==> src/rtl/img_pipe_reg_slave_if.sv <==
// CPU register bus between a host master and the image-pipe register slave.
// Writes and reads complete with a one-cycle wack or rdv strobe.
interface img_pipe_reg_slave_if #(
    parameter int DW = 32,
    parameter int AW = 32
);
    logic          reg_cpu_cs;
    logic [AW-1:0] reg_cpu_addr;
    logic [DW-1:0] reg_cpu_data_wr;
    logic          reg_cpu_we;
    logic          reg_cpu_re;
    logic          reg_cpu_wack;
    logic          reg_cpu_rdv;
    logic [DW-1:0] reg_cpu_data_rd;

    modport master (
        output reg_cpu_cs, reg_cpu_addr, reg_cpu_data_wr, reg_cpu_we, reg_cpu_re,
        input  reg_cpu_wack, reg_cpu_rdv, reg_cpu_data_rd
    );

    modport slave (
        input  reg_cpu_cs, reg_cpu_addr, reg_cpu_data_wr, reg_cpu_we, reg_cpu_re,
        output reg_cpu_wack, reg_cpu_rdv, reg_cpu_data_rd
    );
endinterface

==> src/rtl/img_pipe_reg_slave.sv <==
// Register slave for the image pipeline: config, status/irq and frame counter.
// Writes ack one cycle after the request; reads return data two cycles after it.
module img_pipe_reg_slave #(
    parameter int          DW     = 32,
    parameter int          AW     = 32,
    parameter logic [31:0] ID_VAL = 32'h1A6E_0001
) (
    input  logic                 reg_cpu_clk,
    input  logic                 rst,
    img_pipe_reg_slave_if.slave  bus,
    input  logic                 pipe_busy,
    input  logic                 pipe_done,
    output logic                 cfg_enable,
    output logic                 cfg_start,
    output logic [11:0]          cfg_width,
    output logic [11:0]          cfg_height,
    output logic [7:0]           cfg_thresh,
    output logic                 irq
);

    localparam logic [7:0] A_ID     = 8'h00;
    localparam logic [7:0] A_CTRL   = 8'h04;
    localparam logic [7:0] A_SIZE   = 8'h08;
    localparam logic [7:0] A_THRESH = 8'h0C;
    localparam logic [7:0] A_STATUS = 8'h10;
    localparam logic [7:0] A_IRQ_EN = 8'h14;
    localparam logic [7:0] A_FCNT   = 8'h18;

    typedef enum logic [1:0] {IDLE, WR_ACK, RD_WAIT, RD_VALID} state_t;

    state_t        state, state_nxt;
    logic          wr_fire, rd_fire;
    logic [7:0]    wsel;
    logic [DW-1:0] wdata;
    logic [7:0]    rd_addr_q;
    logic [DW-1:0] rd_mux, rd_q;
    logic          done, irq_en;
    logic [15:0]   frame_cnt;
    logic          unused_bits;

    assign wsel    = bus.reg_cpu_addr[7:0];
    assign wdata   = bus.reg_cpu_data_wr;
    // A request with both strobes is a write; anything outside IDLE is dropped.
    assign wr_fire = (state == IDLE) && bus.reg_cpu_cs && bus.reg_cpu_we;
    assign rd_fire = (state == IDLE) && bus.reg_cpu_cs && bus.reg_cpu_re && !bus.reg_cpu_we;

    assign unused_bits = ^{bus.reg_cpu_addr[AW-1:8], wdata};

    always_ff @(posedge reg_cpu_clk or posedge rst) begin
        if (rst) state <= IDLE;
        else     state <= state_nxt;
    end

    always_comb begin
        state_nxt        = state;
        bus.reg_cpu_wack = 1'b0;
        bus.reg_cpu_rdv  = 1'b0;
        case (state)
            IDLE: begin
                if (wr_fire)      state_nxt = WR_ACK;
                else if (rd_fire) state_nxt = RD_WAIT;
            end
            WR_ACK: begin
                bus.reg_cpu_wack = 1'b1;
                state_nxt        = IDLE;
            end
            RD_WAIT:  state_nxt = RD_VALID;
            RD_VALID: begin
                bus.reg_cpu_rdv = 1'b1;
                state_nxt       = IDLE;
            end
            default:  state_nxt = IDLE;
        endcase
    end

    assign bus.reg_cpu_data_rd = bus.reg_cpu_rdv ? rd_q : '0;

    always_comb begin
        rd_mux = '0;
        case (rd_addr_q)
            A_ID:     rd_mux[31:0]  = ID_VAL;
            A_CTRL:   rd_mux[0]     = cfg_enable;
            A_SIZE: begin
                rd_mux[11:0]  = cfg_width;
                rd_mux[27:16] = cfg_height;
            end
            A_THRESH: rd_mux[7:0]   = cfg_thresh;
            A_STATUS: rd_mux[1:0]   = {done, pipe_busy};
            A_IRQ_EN: rd_mux[0]     = irq_en;
            A_FCNT:   rd_mux[15:0]  = frame_cnt;
            default:  rd_mux        = '0;
        endcase
    end

    // Read data is captured at the end of RD_WAIT, freezing live status bits.
    always_ff @(posedge reg_cpu_clk or posedge rst) begin
        if (rst) begin
            rd_addr_q <= '0;
            rd_q      <= '0;
        end else begin
            if (rd_fire)            rd_addr_q <= wsel;
            if (state == RD_WAIT)   rd_q      <= rd_mux;
        end
    end

    always_ff @(posedge reg_cpu_clk or posedge rst) begin
        if (rst) begin
            cfg_enable <= 1'b0;
            cfg_start  <= 1'b0;
            cfg_width  <= 12'd640;
            cfg_height <= 12'd480;
            cfg_thresh <= 8'h80;
            irq_en     <= 1'b0;
        end else begin
            cfg_start <= wr_fire && (wsel == A_CTRL) && wdata[1];
            if (wr_fire) begin
                case (wsel)
                    A_CTRL:   cfg_enable <= wdata[0];
                    A_SIZE: begin
                        cfg_width  <= wdata[11:0];
                        cfg_height <= wdata[27:16];
                    end
                    A_THRESH: cfg_thresh <= wdata[7:0];
                    A_IRQ_EN: irq_en     <= wdata[0];
                    default:  ;
                endcase
            end
        end
    end

    // A frame-done pulse beats a same-cycle W1C, and a counter write that
    // coincides with a pulse leaves the count at 1.
    always_ff @(posedge reg_cpu_clk or posedge rst) begin
        if (rst) begin
            done      <= 1'b0;
            frame_cnt <= '0;
            irq       <= 1'b0;
        end else begin
            if (pipe_done)
                done <= 1'b1;
            else if (wr_fire && (wsel == A_STATUS) && wdata[1])
                done <= 1'b0;

            if (wr_fire && (wsel == A_FCNT))
                frame_cnt <= pipe_done ? 16'd1 : 16'd0;
            else if (pipe_done)
                frame_cnt <= frame_cnt + 16'd1;

            irq <= done & irq_en;
        end
    end

endmodule

==> src/flat_wrapper.sv <==
// flat-port wrapper written by rule: the top's interface ports become plain ports
module img_pipe_reg_slave_flat 
#(
    parameter int          DW     = 32,
    parameter int          AW     = 32,
    parameter logic [31:0] ID_VAL = 32'h1A6E_0001
)
  (reg_cpu_clk, rst, pipe_busy, pipe_done, cfg_enable, cfg_start, cfg_width, cfg_height, cfg_thresh, irq, bus_reg_cpu_cs, bus_reg_cpu_addr, bus_reg_cpu_data_wr, bus_reg_cpu_we, bus_reg_cpu_re, bus_reg_cpu_wack, bus_reg_cpu_rdv, bus_reg_cpu_data_rd);
  img_pipe_reg_slave_if #(.DW(DW), .AW(AW)) bus_i ();
  input  logic reg_cpu_clk;
  input  logic rst;
  input  logic pipe_busy;
  input  logic pipe_done;
  output logic cfg_enable;
  output logic cfg_start;
  output logic [11:0] cfg_width;
  output logic [11:0] cfg_height;
  output logic [7:0] cfg_thresh;
  output logic irq;
  input wire logic [$bits(bus_i.reg_cpu_cs)-1:0] bus_reg_cpu_cs;
  input wire logic [$bits(bus_i.reg_cpu_addr)-1:0] bus_reg_cpu_addr;
  input wire logic [$bits(bus_i.reg_cpu_data_wr)-1:0] bus_reg_cpu_data_wr;
  input wire logic [$bits(bus_i.reg_cpu_we)-1:0] bus_reg_cpu_we;
  input wire logic [$bits(bus_i.reg_cpu_re)-1:0] bus_reg_cpu_re;
  output wire logic [$bits(bus_i.reg_cpu_wack)-1:0] bus_reg_cpu_wack;
  output wire logic [$bits(bus_i.reg_cpu_rdv)-1:0] bus_reg_cpu_rdv;
  output wire logic [$bits(bus_i.reg_cpu_data_rd)-1:0] bus_reg_cpu_data_rd;
  assign bus_i.reg_cpu_cs = bus_reg_cpu_cs;
  assign bus_i.reg_cpu_addr = bus_reg_cpu_addr;
  assign bus_i.reg_cpu_data_wr = bus_reg_cpu_data_wr;
  assign bus_i.reg_cpu_we = bus_reg_cpu_we;
  assign bus_i.reg_cpu_re = bus_reg_cpu_re;
  assign bus_reg_cpu_wack = bus_i.reg_cpu_wack;
  assign bus_reg_cpu_rdv = bus_i.reg_cpu_rdv;
  assign bus_reg_cpu_data_rd = bus_i.reg_cpu_data_rd;
  img_pipe_reg_slave #(.DW(DW), .AW(AW), .ID_VAL(ID_VAL)) u_core (.reg_cpu_clk(reg_cpu_clk), .rst(rst), .bus(bus_i), .pipe_busy(pipe_busy), .pipe_done(pipe_done), .cfg_enable(cfg_enable), .cfg_start(cfg_start), .cfg_width(cfg_width), .cfg_height(cfg_height), .cfg_thresh(cfg_thresh), .irq(irq));
endmodule
==> config.mk <==
export PLATFORM = ihp-sg13g2
export DESIGN_NAME = img_pipe_reg_slave_flat
export DESIGN_NICKNAME = d
export VERILOG_FILES = /design/src/rtl/img_pipe_reg_slave_if.sv /design/src/rtl/img_pipe_reg_slave.sv /design/src/flat_wrapper.sv
export SDC_FILE = /design/constraint.sdc
export NUM_CORES = 1
export LEC_CHECK = 0
export BUFFER_PORTS_ARGS = -buffer_cell sg13g2_buf_2
export CAP_MARGIN = 15
export CELL_PAD_IN_SITES_DETAIL_PLACEMENT = 1
export CELL_PAD_IN_SITES_GLOBAL_PLACEMENT = 2
export CORE_AREA = 20 20 172 175
export DETAILED_ROUTE_END_ITERATION = 12
export DIE_AREA = 0 0 192 195
export PLACE_DENSITY = 0.83
export REMOVE_ABC_BUFFERS = 1
export SETUP_SLACK_MARGIN = 0.3
export SKIP_CTS_REPAIR_TIMING = 1
export SLEW_MARGIN = 20
export SYNTH_ARGS = -nofsm -noshare
export SYNTH_HDL_FRONTEND = slang
export SYNTH_SLANG_ARGS = --single-unit
export TNS_END_PERCENT = 1
==> constraint.sdc <==
create_clock -name reg_cpu_clk -period 2.55 [get_ports reg_cpu_clk]
set_input_delay 0.51 -clock reg_cpu_clk [delete_from_list [all_inputs] [get_ports reg_cpu_clk]]
set_output_delay 0.51 -clock reg_cpu_clk [all_outputs]
set_load 0.1 [all_outputs]
==> ihp-sg13g2_excerpts/config.mk <==
# Excerpt of ihp-sg13g2/config.mk
# A value set with ?= is a default, which the design's own settings replace.
export DONT_USE_CELLS += \
sg13g2_lgcp_1 \
sg13g2_sighold \
sg13g2_slgcp_1 \
sg13g2_dfrbp_2
export IO_PLACER_V ?= Metal2
export IO_PLACER_H ?= Metal3
export CORE_MARGIN ?= 17.5
export PLACE_DENSITY ?= 0.65
export MIN_ROUTING_LAYER    ?= Metal2
export MAX_ROUTING_LAYER    ?= Metal5
==> ihp-sg13g2_excerpts/tech.lef <==
# Excerpt of ihp-sg13g2/lef/sg13g2_tech.lef
LAYER Metal1
  TYPE ROUTING ;
  DIRECTION HORIZONTAL ;
  PITCH 0.42 ;
  WIDTH 0.16 ;
END Metal1
LAYER Metal2
  TYPE ROUTING ;
  DIRECTION VERTICAL ;
  PITCH 0.48 ;
  WIDTH 0.20 ;
END Metal2
LAYER Metal3
  TYPE ROUTING ;
  DIRECTION HORIZONTAL ;
  PITCH 0.42 ;
  WIDTH 0.20 ;
END Metal3
LAYER Metal4
  TYPE ROUTING ;
  DIRECTION VERTICAL ;
  PITCH 0.48 ;
  WIDTH 0.20 ;
END Metal4
LAYER Metal5
  TYPE ROUTING ;
  DIRECTION HORIZONTAL ;
  PITCH 0.42 ;
  WIDTH 0.20 ;
END Metal5
# Excerpt of ihp-sg13g2/lef/sg13g2_stdcell.lef
SITE CoreSite
  CLASS CORE ;
  SIZE 0.48 BY 3.78 ;
END CoreSite
==> ihp-sg13g2_excerpts/setRC.tcl <==
# Excerpt of ihp-sg13g2/setRC.tcl
# Resistance in kohm and capacitance in pF, per um of wire. Final timing uses extracted values instead.
set_layer_rc -layer Metal2 -resistance 2.53519E-03 -capacitance 1.69121E-04
set_layer_rc -layer Metal3 -resistance 1.54329E-03 -capacitance 1.82832E-04
set_layer_rc -layer Metal4 -resistance 6.31424E-04 -capacitance 1.66454E-04
set_layer_rc -layer Metal5 -resistance 6.84051E-04 -capacitance 8.57431E-05
set_wire_rc -signal -resistance 2.07259E-03 -capacitance 1.73072E-04
set_wire_rc -clock -resistance 2.48603E-03 -capacitance 1.44812E-04
==> ihp-sg13g2_excerpts/cells.lib <==
/* Parts of the Liberty data used for synthesis and timing (excerpt, values as in the source). It
   holds, for a selection of cell families, the type with the most total area after synthesis of the
   first run. Some cells of the worst setup path after layout of the first run are included. Some of
   that path's arcs have their delay table, in full. Further tables are examples, with their first
   few index points only. Other cells, attributes and tables are omitted. */
/* ihp-sg13g2/lib/sg13g2_stdcell_typ_1p20V_25C.lib */
library (sg13g2_stdcell_typ_1p20V_25C) {
  delay_model : table_lookup;
  capacitive_load_unit (1,pf);
  leakage_power_unit : "1pW";
  time_unit : "1ns";
  voltage_unit : "1V";
  input_threshold_pct_fall : 50;
  input_threshold_pct_rise : 50;
  nom_temperature : 25;
  nom_voltage : 1.2;
  output_threshold_pct_fall : 50;
  output_threshold_pct_rise : 50;
  slew_lower_threshold_pct_fall : 20;
  slew_lower_threshold_pct_rise : 20;
  slew_upper_threshold_pct_fall : 80;
  slew_upper_threshold_pct_rise : 80;
  operating_conditions (sg13g2_stdcell_typ_1p20V_25C) {
    process : 1;
    temperature : 25;
    voltage : 1.2;
  }
  lu_table_template (TIMING_DELAY_7x7ds1) {
    variable_1 : input_net_transition;
    variable_2 : total_output_net_capacitance;
  }
  power_lut_template (passive_POWER_7x1ds1) {
    variable_1 : input_transition_time;
  }
  cell (sg13g2_and2_1) {
    area : 9.072;
    cell_leakage_power : 137.61;
    pin (X) {
      direction : "output";
      function : "(A*B)";
      max_capacitance : 0.3;
      timing () {
        related_pin : "B";
        timing_sense : positive_unate;
        timing_type : combinational;
        cell_rise (TIMING_DELAY_7x7ds1) {
          index_1 ("0.0186, 0.0966, 0.174, 0.3294, 0.6408, 1.263, 2.5074");
          index_2 ("0.001, 0.0234, 0.039, 0.0648, 0.108, 0.18, 0.3");
          values ( \
            "0.0708644, 0.139707, 0.183297, 0.254913, 0.374553, 0.573992, 0.906072", \
            "0.101782, 0.171414, 0.21506, 0.286705, 0.406499, 0.60576, 0.938076", \
            "0.12286, 0.19369, 0.237393, 0.309169, 0.428788, 0.628273, 0.960245", \
            "0.153264, 0.226618, 0.270243, 0.341977, 0.461873, 0.661303, 0.993491", \
            "0.194895, 0.275986, 0.319144, 0.390797, 0.510158, 0.709518, 1.04161", \
            "0.249501, 0.343695, 0.388548, 0.460117, 0.57928, 0.778562, 1.11102", \
            "0.321032, 0.436225, 0.485923, 0.559083, 0.679413, 0.879465, 1.2122" \
          );
        }
      }
    }
    pin (A) {
      direction : "input";
      capacitance : 0.00254256;
      rise_capacitance : 0.00254437;
      fall_capacitance : 0.00254074;
    }
    pin (B) {
      direction : "input";
      capacitance : 0.00253612;
      rise_capacitance : 0.0025895;
      fall_capacitance : 0.00248274;
    }
  }
  cell (sg13g2_buf_1) {
    area : 7.2576;
    pin (X) {
      direction : "output";
      function : "A";
      max_capacitance : 0.3;
      timing () {
        related_pin : "A";
        timing_sense : positive_unate;
        timing_type : combinational;
        cell_rise (TIMING_DELAY_7x7ds1) {
          index_1 ("0.0186, 0.0966, 0.174, 0.3294, 0.6408, 1.263, 2.5074");
          index_2 ("0.001, 0.0234, 0.039, 0.0648, 0.108, 0.18, 0.3");
          values ( \
            "0.0497009, 0.115315, 0.158891, 0.230819, 0.350969, 0.551218, 0.884669", \
            "0.0829743, 0.149228, 0.192875, 0.26469, 0.385024, 0.585176, 0.91895", \
            "0.103788, 0.170779, 0.214343, 0.286279, 0.406452, 0.606907, 0.940268", \
            "0.132908, 0.202704, 0.246186, 0.317797, 0.437829, 0.63809, 0.971759", \
            "0.172056, 0.249008, 0.292117, 0.363637, 0.483223, 0.683356, 1.01661", \
            "0.224761, 0.315172, 0.358203, 0.429152, 0.5489, 0.747993, 1.08054", \
            "0.295565, 0.406667, 0.45348, 0.525325, 0.64542, 0.845755, 1.1786" \
          );
        }
      }
    }
    pin (A) {
      direction : "input";
      capacitance : 0.00226339;
      rise_capacitance : 0.00229273;
      fall_capacitance : 0.00223405;
    }
  }
  cell (sg13g2_dfrbpq_1) {
    area : 48.9888;
    cell_leakage_power : 510.516;
    pin (Q) {
      direction : "output";
      function : "IQ";
      max_capacitance : 0.3;
      timing () {
        related_pin : "CLK";
        timing_sense : non_unate;
        timing_type : rising_edge;
        cell_rise (TIMING_DELAY_7x7ds1) {
          index_1 ("0.0186, 0.0966, 0.174, 0.3294, 0.6408, 1.263, 2.5074");
          index_2 ("0.001, 0.0234, 0.039, 0.0648, 0.108, 0.18, 0.3");
          values ( \
            "0.156312, 0.221556, 0.264872, 0.336742, 0.456284, 0.655461, 0.98727", \
            "0.193883, 0.259702, 0.303134, 0.374646, 0.494267, 0.693571, 1.02603", \
            "0.219552, 0.28525, 0.328671, 0.400172, 0.519756, 0.718981, 1.05283", \
            "0.258003, 0.323679, 0.367198, 0.438686, 0.558207, 0.75734, 1.0894", \
            "0.313349, 0.378983, 0.422406, 0.494019, 0.613563, 0.812697, 1.14462", \
            "0.389671, 0.455303, 0.498808, 0.570266, 0.689911, 0.889149, 1.22102", \
            "0.492522, 0.55849, 0.601935, 0.673454, 0.793027, 0.992345, 1.32417" \
          );
        }
      }
    }
    pin (CLK) {
      direction : "input";
      capacitance : 0.00276968;
      rise_capacitance : 0.00296935;
      fall_capacitance : 0.00253673;
      internal_power () {
        rise_power (passive_POWER_7x1ds1) {
          index_1 ("0.0186, 0.0966, 0.174");
          values ( \
            "0.0110468, 0.0106605, 0.0106869" \
          );
        }
      }
    }
    pin (D) {
      direction : "input";
      capacitance : 0.00141962;
      rise_capacitance : 0.00140953;
      fall_capacitance : 0.00142972;
    }
    pin (RESET_B) {
      direction : "input";
      capacitance : 0.00508666;
      rise_capacitance : 0.00509659;
      fall_capacitance : 0.00507838;
    }
    ff (IQ,IQN) {
      clear : "RESET_B'";
      clocked_on : "CLK";
      next_state : "D";
    }
  }
  cell (sg13g2_mux2_1) {
    area : 18.144;
    cell_leakage_power : 246.339;
    pin (X) {
      direction : "output";
      function : "(!S*A0)+(S*A1)";
      max_capacitance : 0.3;
    }
    pin (A0) {
      direction : "input";
      capacitance : 0.00278055;
      rise_capacitance : 0.00282301;
      fall_capacitance : 0.00273808;
    }
    pin (A1) {
      direction : "input";
      capacitance : 0.00288461;
      rise_capacitance : 0.0029269;
      fall_capacitance : 0.00284232;
    }
    pin (S) {
      direction : "input";
      capacitance : 0.00505031;
      rise_capacitance : 0.00509659;
      fall_capacitance : 0.00500403;
    }
  }
}
### Cells and area after synthesis of the first run, for the excerpt's cell types

Cells by type:

| library cell | count | area of all instances (um2) |
|---|---|---|
| dfrbpq_1 | 92 | 4507.0 |
| mux2_1 | 35 | 635.0 |
| and2_1 | 42 | 381.0 |
| buf_1 | 19 | 137.9 |
| types not in the excerpt (28) | 217 | 2024.2 |
| all cells | 405 | 7685.1 |

### Slew, load and delay along the final worst setup path of the first run

With extracted wires. A load is pins plus wire; the timer also models wire resistance, so a delay can differ from the table's value at that load.

| launch | value |
|---|---|
| path kind | register -> output |
| launch clock arrival | 0.2947 ns |

Arc by arc:

| library cell | timing arc | edge in and out | wire delay to the input (ns) | input transition (ns) | load capacitance (pF) | arc delay (ns) | output arrival (ns) |
|---|---|---|---|---|---|---|---|
| dfrbpq_1 | CLK to Q | rise to rise | 0.0000 | 0.0284 | 0.0175 | 0.2091 | 0.5038 |
| and2_1 | B to X | rise to rise | 0.0001 | 0.0789 | 0.0350 | 0.1963 | 0.7002 |
| buf_1 | A to X | rise to rise | 0.0002 | 0.1492 | 0.0423 | 0.2160 | 0.9164 |
| buf_1 | A to X | rise to rise | 0.0013 | 0.1776 | 0.0331 | 0.1985 | 1.1162 |
| and2_1 | B to X | rise to rise | 0.0003 | 0.1412 | 0.0059 | 0.1293 | 1.2458 |
| buf_2 | A to X | rise to rise | 0.0001 | 0.0389 | 0.1038 | 0.2148 | 1.4607 |

| end of the path | value |
|---|---|
| arrival | 1.4624 ns |
| data required time | 2.0400 ns |
| slack | 0.5776 ns |

==> results of run 1 <==
[cell type report]
| cell class | count | area, um2 | area share [%] |
|---|---|---|---|
| repair buffers | 142 | 1220 | 12.9 |
| clock inverters | 4 | 21.8 | 0.230 |
| clock buffers | 17 | 749 | 7.92 |
| inverters | 32 | 174 | 1.84 |
| tie cells | 3 | 21.8 | 0.230 |
| flip-flops and latches | 92 | 4510 | 47.6 |
| multi-input cells | 254 | 2770 | 29.2 |
[critical path, cell delays in order (launching register included)]
cell and delay, ns:
sg13g2_dfrbpq_1 0.21, sg13g2_and2_1 0.20, sg13g2_buf_1 0.22, sg13g2_buf_1 0.20
sg13g2_and2_1 0.13, sg13g2_buf_2 0.21
[sequential cells by signal, indices dropped and copies added (netlist names)]
name and flops:
u_core.cfg_start 1, u_core.cfg_thresh 8, u_core.cfg_width 12, u_core.cfg_height 12
u_core.irq_en 1, u_core.cfg_enable 1, u_core.rd_addr_q 8, u_core.rd_q 29
u_core.state 2, u_core.irq 1, u_core.done 1, u_core.frame_cnt 16
[where the power goes]
group	internal (mW)	total, mW	switching (mW)
Clock	0.943	1.38	0.440
Sequential	2.27	2.39	0.115
Combinational	0.254	0.740	0.486
Total	3.47	4.51	1.04
[worst max-delay path by stage]
stage / from / to / slack [ns] / depth (start not counted)
final: u_core.state[1]$_DFFE_PP0P_ / bus_reg_cpu_data_rd[13] / 0.58 / 5
after global routing: u_core.state[0]$_DFFE_PP0P_ / bus_reg_cpu_data_rd[13] / 0.45 / 5
after CTS: u_core.state[1]$_DFFE_PP0P_ / bus_reg_cpu_data_rd[10] / 0.51 / 5
after detailed placement: bus_reg_cpu_addr[1] / u_core.cfg_height[8]$_DFFE_PP1P_ / 0.60 / 8
after global placement: bus_reg_cpu_addr[1] / u_core.cfg_height[6]$_DFFE_PP1P_ / 0.65 / 8
after floorplan: rst / u_core.cfg_enable$_DFFE_PP0P_ / 0.24 / 1
[cell families after synthesis]
group / after synthesis / share of synthesized area (%)
muxes: 37 / 9.02
and+or+nand+nor: 146 / 17.0
other: 1 / 0.0944
xor gates and xnor gates: 16 / 3.02
DFF: 92 / 58.6
buffers and inverters: 58 / 5.29
AOI/OAI and AO/OA: 55 / 6.93
[placed cells by master, fill, tap and decap left out, drive strengths merged, types with 6 or more instances in the layout]
master,netlist,layout
nand3,9,9
nor2,27,27
nor3,7,7
dfrbpq,92,92
nand4,10,10
buf,26,159
xor2,11,11
nand2b,6,6
nand2,28,28
o21ai,20,20
inv,32,36
a21oi,16,16
a22oi,19,19
and2,42,42
mux2,36,36
[per-layer routing]
layer   global-route usage [%]  vias to the layer above  wire, um
Metal5                       0                        -         0
Metal4                       0                        0       128
Metal3                    10.0                       25      7740
Metal2                    15.1                     1531      9220
Metal1                       -                     1709         -
[metrics by stage]
step / cell area [um2] / util (%) / setup slack, ns
after floorplan: 7470 / - / 0.244
after global placement: 8690 / 37.9 / 0.652
after detailed placement: 8690 / 37.9 / 0.595
after CTS: 9460 / 41.3 / 0.515
after global routing: 9460 / 41.3 / 0.448
final: 9460 / 41.3 / 0.578
==> summary.txt, run 1 <==
Yosys
  – Avg Cell Area, Syn: 19.0 um2
  – Cell area after technology mapping: 0.00769 mm2
  – Synth Flop Type: sg13g2_dfrbpq_1
  – Proportion of synthesized chip area in sequential cells: 58.6%
  – Top post-synthesis cells by area: sg13g2_dfrbpq_1 (59%), sg13g2_mux2_1 (8.3%), sg13g2_and2_1 (5.0%)
  – Count of yosys warnings during synthesis: 1
  – Most numerous cell types in the synthesized netlist: sg13g2_dfrbpq_1 (92), sg13g2_and2_1 (42), sg13g2_mux2_1 (35), sg13g2_inv_1 (32), sg13g2_nand2_1 (27)
  – Area fraction of the dominant cell type after synthesis: 58.6%
  – Unique masters post-synth: 32
  – Cell taking the most area after synthesis: sg13g2_dfrbpq_1
  – Count of state elements after synthesis: 92
  – Most frequently used cell type in the post-synthesis netlist: sg13g2_dfrbpq_1
  – Number of instances in the synthesized netlist: 405

Clocking
  – Sinks on the clock net: 92
  – TritonCTS clock tree: built
  – Latest clock arrival within the worst-skew pair: 0.30 ns
  – H-tree lvl count: 4
  – Clock Pin Slew Worst Setup and Hold Paths: 0.03 ns
  – Cell at the root of the clock tree: sg13g2_buf_8
  – Bufs on Longest Clock Path: 2
  – CTS Buf Count: 17

Hold path
  – Min-Delay Endpoint: u_core.rd_q[24]$_DFFE_PP0P_
  – Tightest Hold Check Type: register to register
  – Cell depth of the worst min-delay path: 2
  – Worst hold start: u_core.rd_q[24]$_DFFE_PP0P_

Cells and area
  – # nets final: 613
  – Fill cells: 1570
  – Ratio of cells with drive above 1 in the final layout: 23.5%
  – Count of non-filler cells in the finished layout: 544
  – Area Growth Syn to Fin: 23.1%
  – Count of antenna diodes in the layout: 0

Worst setup path
  – Arr. time, crit path: 1.46 ns
  – Minimum setup slack among reg-to-reg paths: 1.04 ns
  – Largest fanout on the critical path: 8
  – Critical path capture point type: output pin
  – Number of cells on the worst reg-to-reg path: 5
  – Element type at the critical path start: register
  – FF-to-FF End: u_core.rd_q[6]$_DFFE_PP0P_
  – WP data required: 2.04 ns
  – Worst setup path class: register to output pin
  – Reg2Reg Launch Point: u_core.state[1]$_DFFE_PP0P_

Flow run
  – Maximum capacitance violations: 0

STA
  – Timing-limited maximum frequency: 0.507 GHz
  – Final critical path time including I/O delays and setup: 1.97 ns
  – Relative slew slack: 76.6%
  – Total negative slack for setup checks: 0 ns
  – Pins over their fanout limit: 1
  – Final setup fails: 0
  – Final hold vios: 0
  – Pins over their slew limit: 0
  – Setup repair after global routing missed its margin: no
  – Final period utilization: 77.3%
  – Hold Worst Slack: 0.287 ns
  – Clock Skew: 0.00755 ns
  – Slew at the pin closest to its max-slew limit: 0.587 ns

Drt
  – Post-route DRC violation count: 0
  – DR WL/cell: 31.4 um
  – Final wirelength: 17100 um
  – Post-route ant nets: 0
  – Total via count in the routed design: 3265
  – Router iterations before antenna repair: 4
  – Number of vias per cell after detailed routing: 6.00
  – Number of design-rule violations left by the first detailed-router iteration: 141

Power and ir drop
  – Design Power: 4.51 mW
  – Worst-case vdd ir drop: 4.71 mV
  – Leakage component of the power: 853 nW
  – Pwr dens: 477 mW/mm2

Status
  – Result of the run: finished, violations left
  – Violations in the final reports: max-fanout violations

Global route
  – Number of global-route vias before repair: 3563
  – Gr usage total: 6.17%
  – Maximum number of pins on one net before global-route repair: 17
  – Global-route wire length before repair: 26000 um
  – Remaining Overflow, GRT: 0
  – Initial antenna violation count: 0

Floorplanning
  – Count of boundary I/O pins: 140
  – Die Area: 0.0374 mm2
  – Vertical die dimension: 195 um
  – Initial Utilization: 33.5%
  – Core area: 0.0229 mm2
  – Number of tap cells added at floorplan: 0
  – FP Rows: 40
  – Die extent in x: 192 um

Place
  – Quantity of I/O buffers inserted on ports: 104
  – Placed instance count: 523
  – Global placement routability congestion: 0.523
  – Detail Placement HPWL: 13200 um
No activity file was read; power rests on OpenSTA's default activity.
==> run 2, diff against run 1 <==
Clock period 2.55 ns to 1.9 ns, I/O delays scaled along.
==> run 2 against run 1 <==
Net effect: the run still ends with max-fanout violations unresolved; cell area increased by 3.2%; non-clock buffer count rose by 3; worst setup slack got worse by 0.24 ns; die area unchanged; count of clock-buffer cells in the layout is the same; flip-flop and latch count unchanged; combinational power is 42% higher; final cell count is 0.55% higher; via count shrank 1.2%; clock power up 35%; largest cell class unchanged.
==> summary.txt, run 2 (synthesis results as in run 1) <==
Power and ir drop
  – Power spent charging and discharging nets: 1.41 mW (+36%)
  – Worst-case vdd ir drop: 34.6 mV (+640%)
  – Net switching share of the total power: 23.1% (+0.044 points)
  – Share of power burned in combinational logic: 17.2% (+0.8 points)
  – Design Power: 6.11 mW (+35%)
  – Internal Power: 4.70 mW (+35%)
  – Leakage component of the power: 843 nW (-1.2%)
  – Pwr dens: 626 mW/mm2 (+31%)
  – Part of the total power dissipated in sequential elements: 52.4% (-0.5 points)
  – Power share of the clock group: 30.5% (-0.2 points)

Global route
  – Number of global-route vias before repair: 3532 (-0.87%)
  – Remaining Overflow, GRT: 0 (unchanged)
  – Initial antenna violation count: 0 (unchanged)
  – Maximum number of pins on one net before global-route repair: 17 (unchanged)
  – Gr usage total: 6.17% (unchanged)
  – Global-route wire length before repair: 25900 um (-0.39%)

STA
  – Final Worst Setup Slack: 0.337 ns (-0.241 ns)
  – Relative slew slack: 86.1% (+9.6 points)
  – Timing-limited maximum frequency: 0.640 GHz
  – Final critical path time including I/O delays and setup: 1.56 ns
  – Final hold vios: 0 (unchanged)
  – Setup repair after global routing missed its margin: yes
  – Slew at the pin closest to its max-slew limit: 0.348 ns (-0.240 ns)
  – Pins over their fanout limit: 1 (unchanged)
  – Final setup fails: 0 (unchanged)
  – Total negative slack for setup checks: 0 ns (unchanged)
  – Clock Skew: 0.00825 ns (+0.000702 ns)
  – Pins over their slew limit: 0 (unchanged)
  – Final period utilization: 82.3%

Flow run
  – Maximum capacitance violations: 0 (unchanged)

Worst setup path
  – Arr. time, crit path: 1.18 ns (-0.28 ns)
  – Peak per-stage delay on the critical path: 0.21 ns (about the same)
  – Number of cells on the worst reg-to-reg path: 8 (+3)
  – Cell with the largest stage delay on the worst path: sg13g2_dfrbpq_1
  – Critical path capture point type: output pin
  – Critical Path, Cell by Cell: and2_2 > buf_2 > buf_4 > and2_1 > buf_8
  – Largest fanout on the critical path: 8 (unchanged)
  – WP data required: 1.52 ns (-0.52 ns)
  – Worst setup path class: register to output pin
  – Element type at the critical path start: register

Drt
  – Final wirelength: 17100 um (+0.26%)
  – Total via count in the routed design: 3225 (-1.2%)
  – DR WL/cell: 31.3 um (-0.29%)
  – Number of design-rule violations left by the first detailed-router iteration: 122 (-13%)
  – Router iterations before antenna repair: 4 (unchanged)
  – Post-route ant nets: 0 (unchanged)
  – Post-route DRC violation count: 0 (unchanged)
  – Number of vias per cell after detailed routing: 5.90 (-1.8%)

Cells and area
  – Most frequent cells in the layout: sg13g2_dfrbpq_1 (92), sg13g2_buf_2 (89), sg13g2_and2_1 (41)
  – Largest reg by FF count: u_core.rd_q
  – Leading registers by flop count: u_core.rd_q: 29 flops, u_core.frame_cnt: 16 flops
  – FF/Latch Area: 0.00451 mm2 (unchanged)
  – Count of non-filler cells in the finished layout: 547 (+0.55%)
  – Area Growth Syn to Fin: 27.0%
  – Flip-flop count of the largest register, all copies and words added: 29 (unchanged)
  – Leading cell type in the layout, fill and taps excluded: sg13g2_dfrbpq_1
  – Count of antenna diodes in the layout: 0 (unchanged)
  – Total area of multi-input combinational cells: 0.00277 mm2 (about the same)
  – Fill cells: 1538 (-2.0%)
  – # nets final: 616 (+0.49%)
  – Ratio of cells with drive above 1 in the final layout: 25.4% (+1.9 points)

Clocking
  – Bufs on Longest Clock Path: 2 (unchanged)
  – Latest clock arrival within the worst-skew pair: 0.30 ns (about the same)
  – Cell at the root of the clock tree: sg13g2_buf_8
  – Sinks on the clock net: 92 (unchanged)
  – TritonCTS clock tree: built
  – CTS Buf Count: 17 (unchanged)
  – H-tree lvl count: 4 (unchanged)
  – Clock Pin Slew Worst Setup and Hold Paths: 0.03 ns (about the same)

Floorplanning
  – Die Area: 0.0374 mm2 (unchanged)
  – Initial Utilization: 33.5% (unchanged)
  – Core area: 0.0229 mm2 (unchanged)
  – Die extent in x: 192 um (unchanged)
  – FP Rows: 40 (unchanged)
  – Number of tap cells added at floorplan: 0 (unchanged)
  – Count of boundary I/O pins: 140 (unchanged)
  – Vertical die dimension: 195 um (unchanged)

Place
  – Post-Place Worst Slack: 0.217 ns (-0.379 ns)
  – Global placement routability congestion: 0.524 (+0.17%)
  – Quantity of I/O buffers inserted on ports: 104 (unchanged)
  – Placed instance count: 525 (+0.38%)
  – Detail Placement HPWL: 13600 um (+2.5%)

Hold path
  – Tightest Hold Check Type: input pin to register
  – Cell depth of the worst min-delay path: 2 (unchanged)

Status
  – Result of the run: finished, violations left
  – Violations in the final reports: max-fanout violations
==> run 2: final timing paths <==
kind	from	endpoint	slack, ns
setup / recovery	u_core.state[1]$_DFFE_PP0P_	bus_reg_cpu_data_rd[22]	0.34
min in group asynchronous	rst	u_core.cfg_width[9]$_DFFE_PP1P_	0.46
setup reg to reg	u_core.state[0]$_DFFE_PP0P_	u_core.cfg_height[6]$_DFFE_PP1P_	0.52
hold reg to reg	u_core.rd_q[8]$_DFFE_PP0P_	u_core.rd_q[8]$_DFFE_PP0P_	0.29
hold / removal	bus_reg_cpu_data_wr[24]	u_core.cfg_height[8]$_DFFE_PP1P_	0.22
max in group asynchronous	rst	u_core.cfg_enable$_DFFE_PP0P_	0.99
==> run 2: critical path: cells and delay by family, from the launching register on <==
kind	cells	cell delay (ns)
DFF	1	0.21
and+or+nand+nor	2	0.28
buffers and inverters	3	0.39
==> run 2: stage by stage <==
stage	util, %	area, um2	hold WS, ns
final	42.6	9760	0.216
after global routing	42.6	9760	0.188
after CTS	41.5	9510	0.197
after detailed placement	38.1	8740	0.280
after global placement	38.1	8740	0.274
after floorplan	-	7470	0.262
==> run 2: final cells by class <==
class	count	share of cell area [%]
clock buffer	17	7.68
clock inverter	4	0.223
inverter	32	1.78
multi-input combinational	254	28.3
sequential	92	46.2
tie	3	0.223
timing repair buffer	145	15.6
==> run 2: routing by layer <==
metal   vias to the layer above  track usage [%]  wire, um
Metal1                     1711                -         -
Metal5                        -                0         0
Metal2                     1503             15.3      9500
Metal4                        0                0        34
Metal3                       11             9.94      7590
==> run 2: power groups by stage <==
stage               clock [mW]  combinational, mW  sequential [mW]
CTS                       1.90               1.02             3.20
finish                    1.86               1.05             3.20
global route              1.98               1.14             3.22
detailed placement           0               1.01             3.22
global placement             0              0.987             3.21
floorplan                    0              0.637             3.26
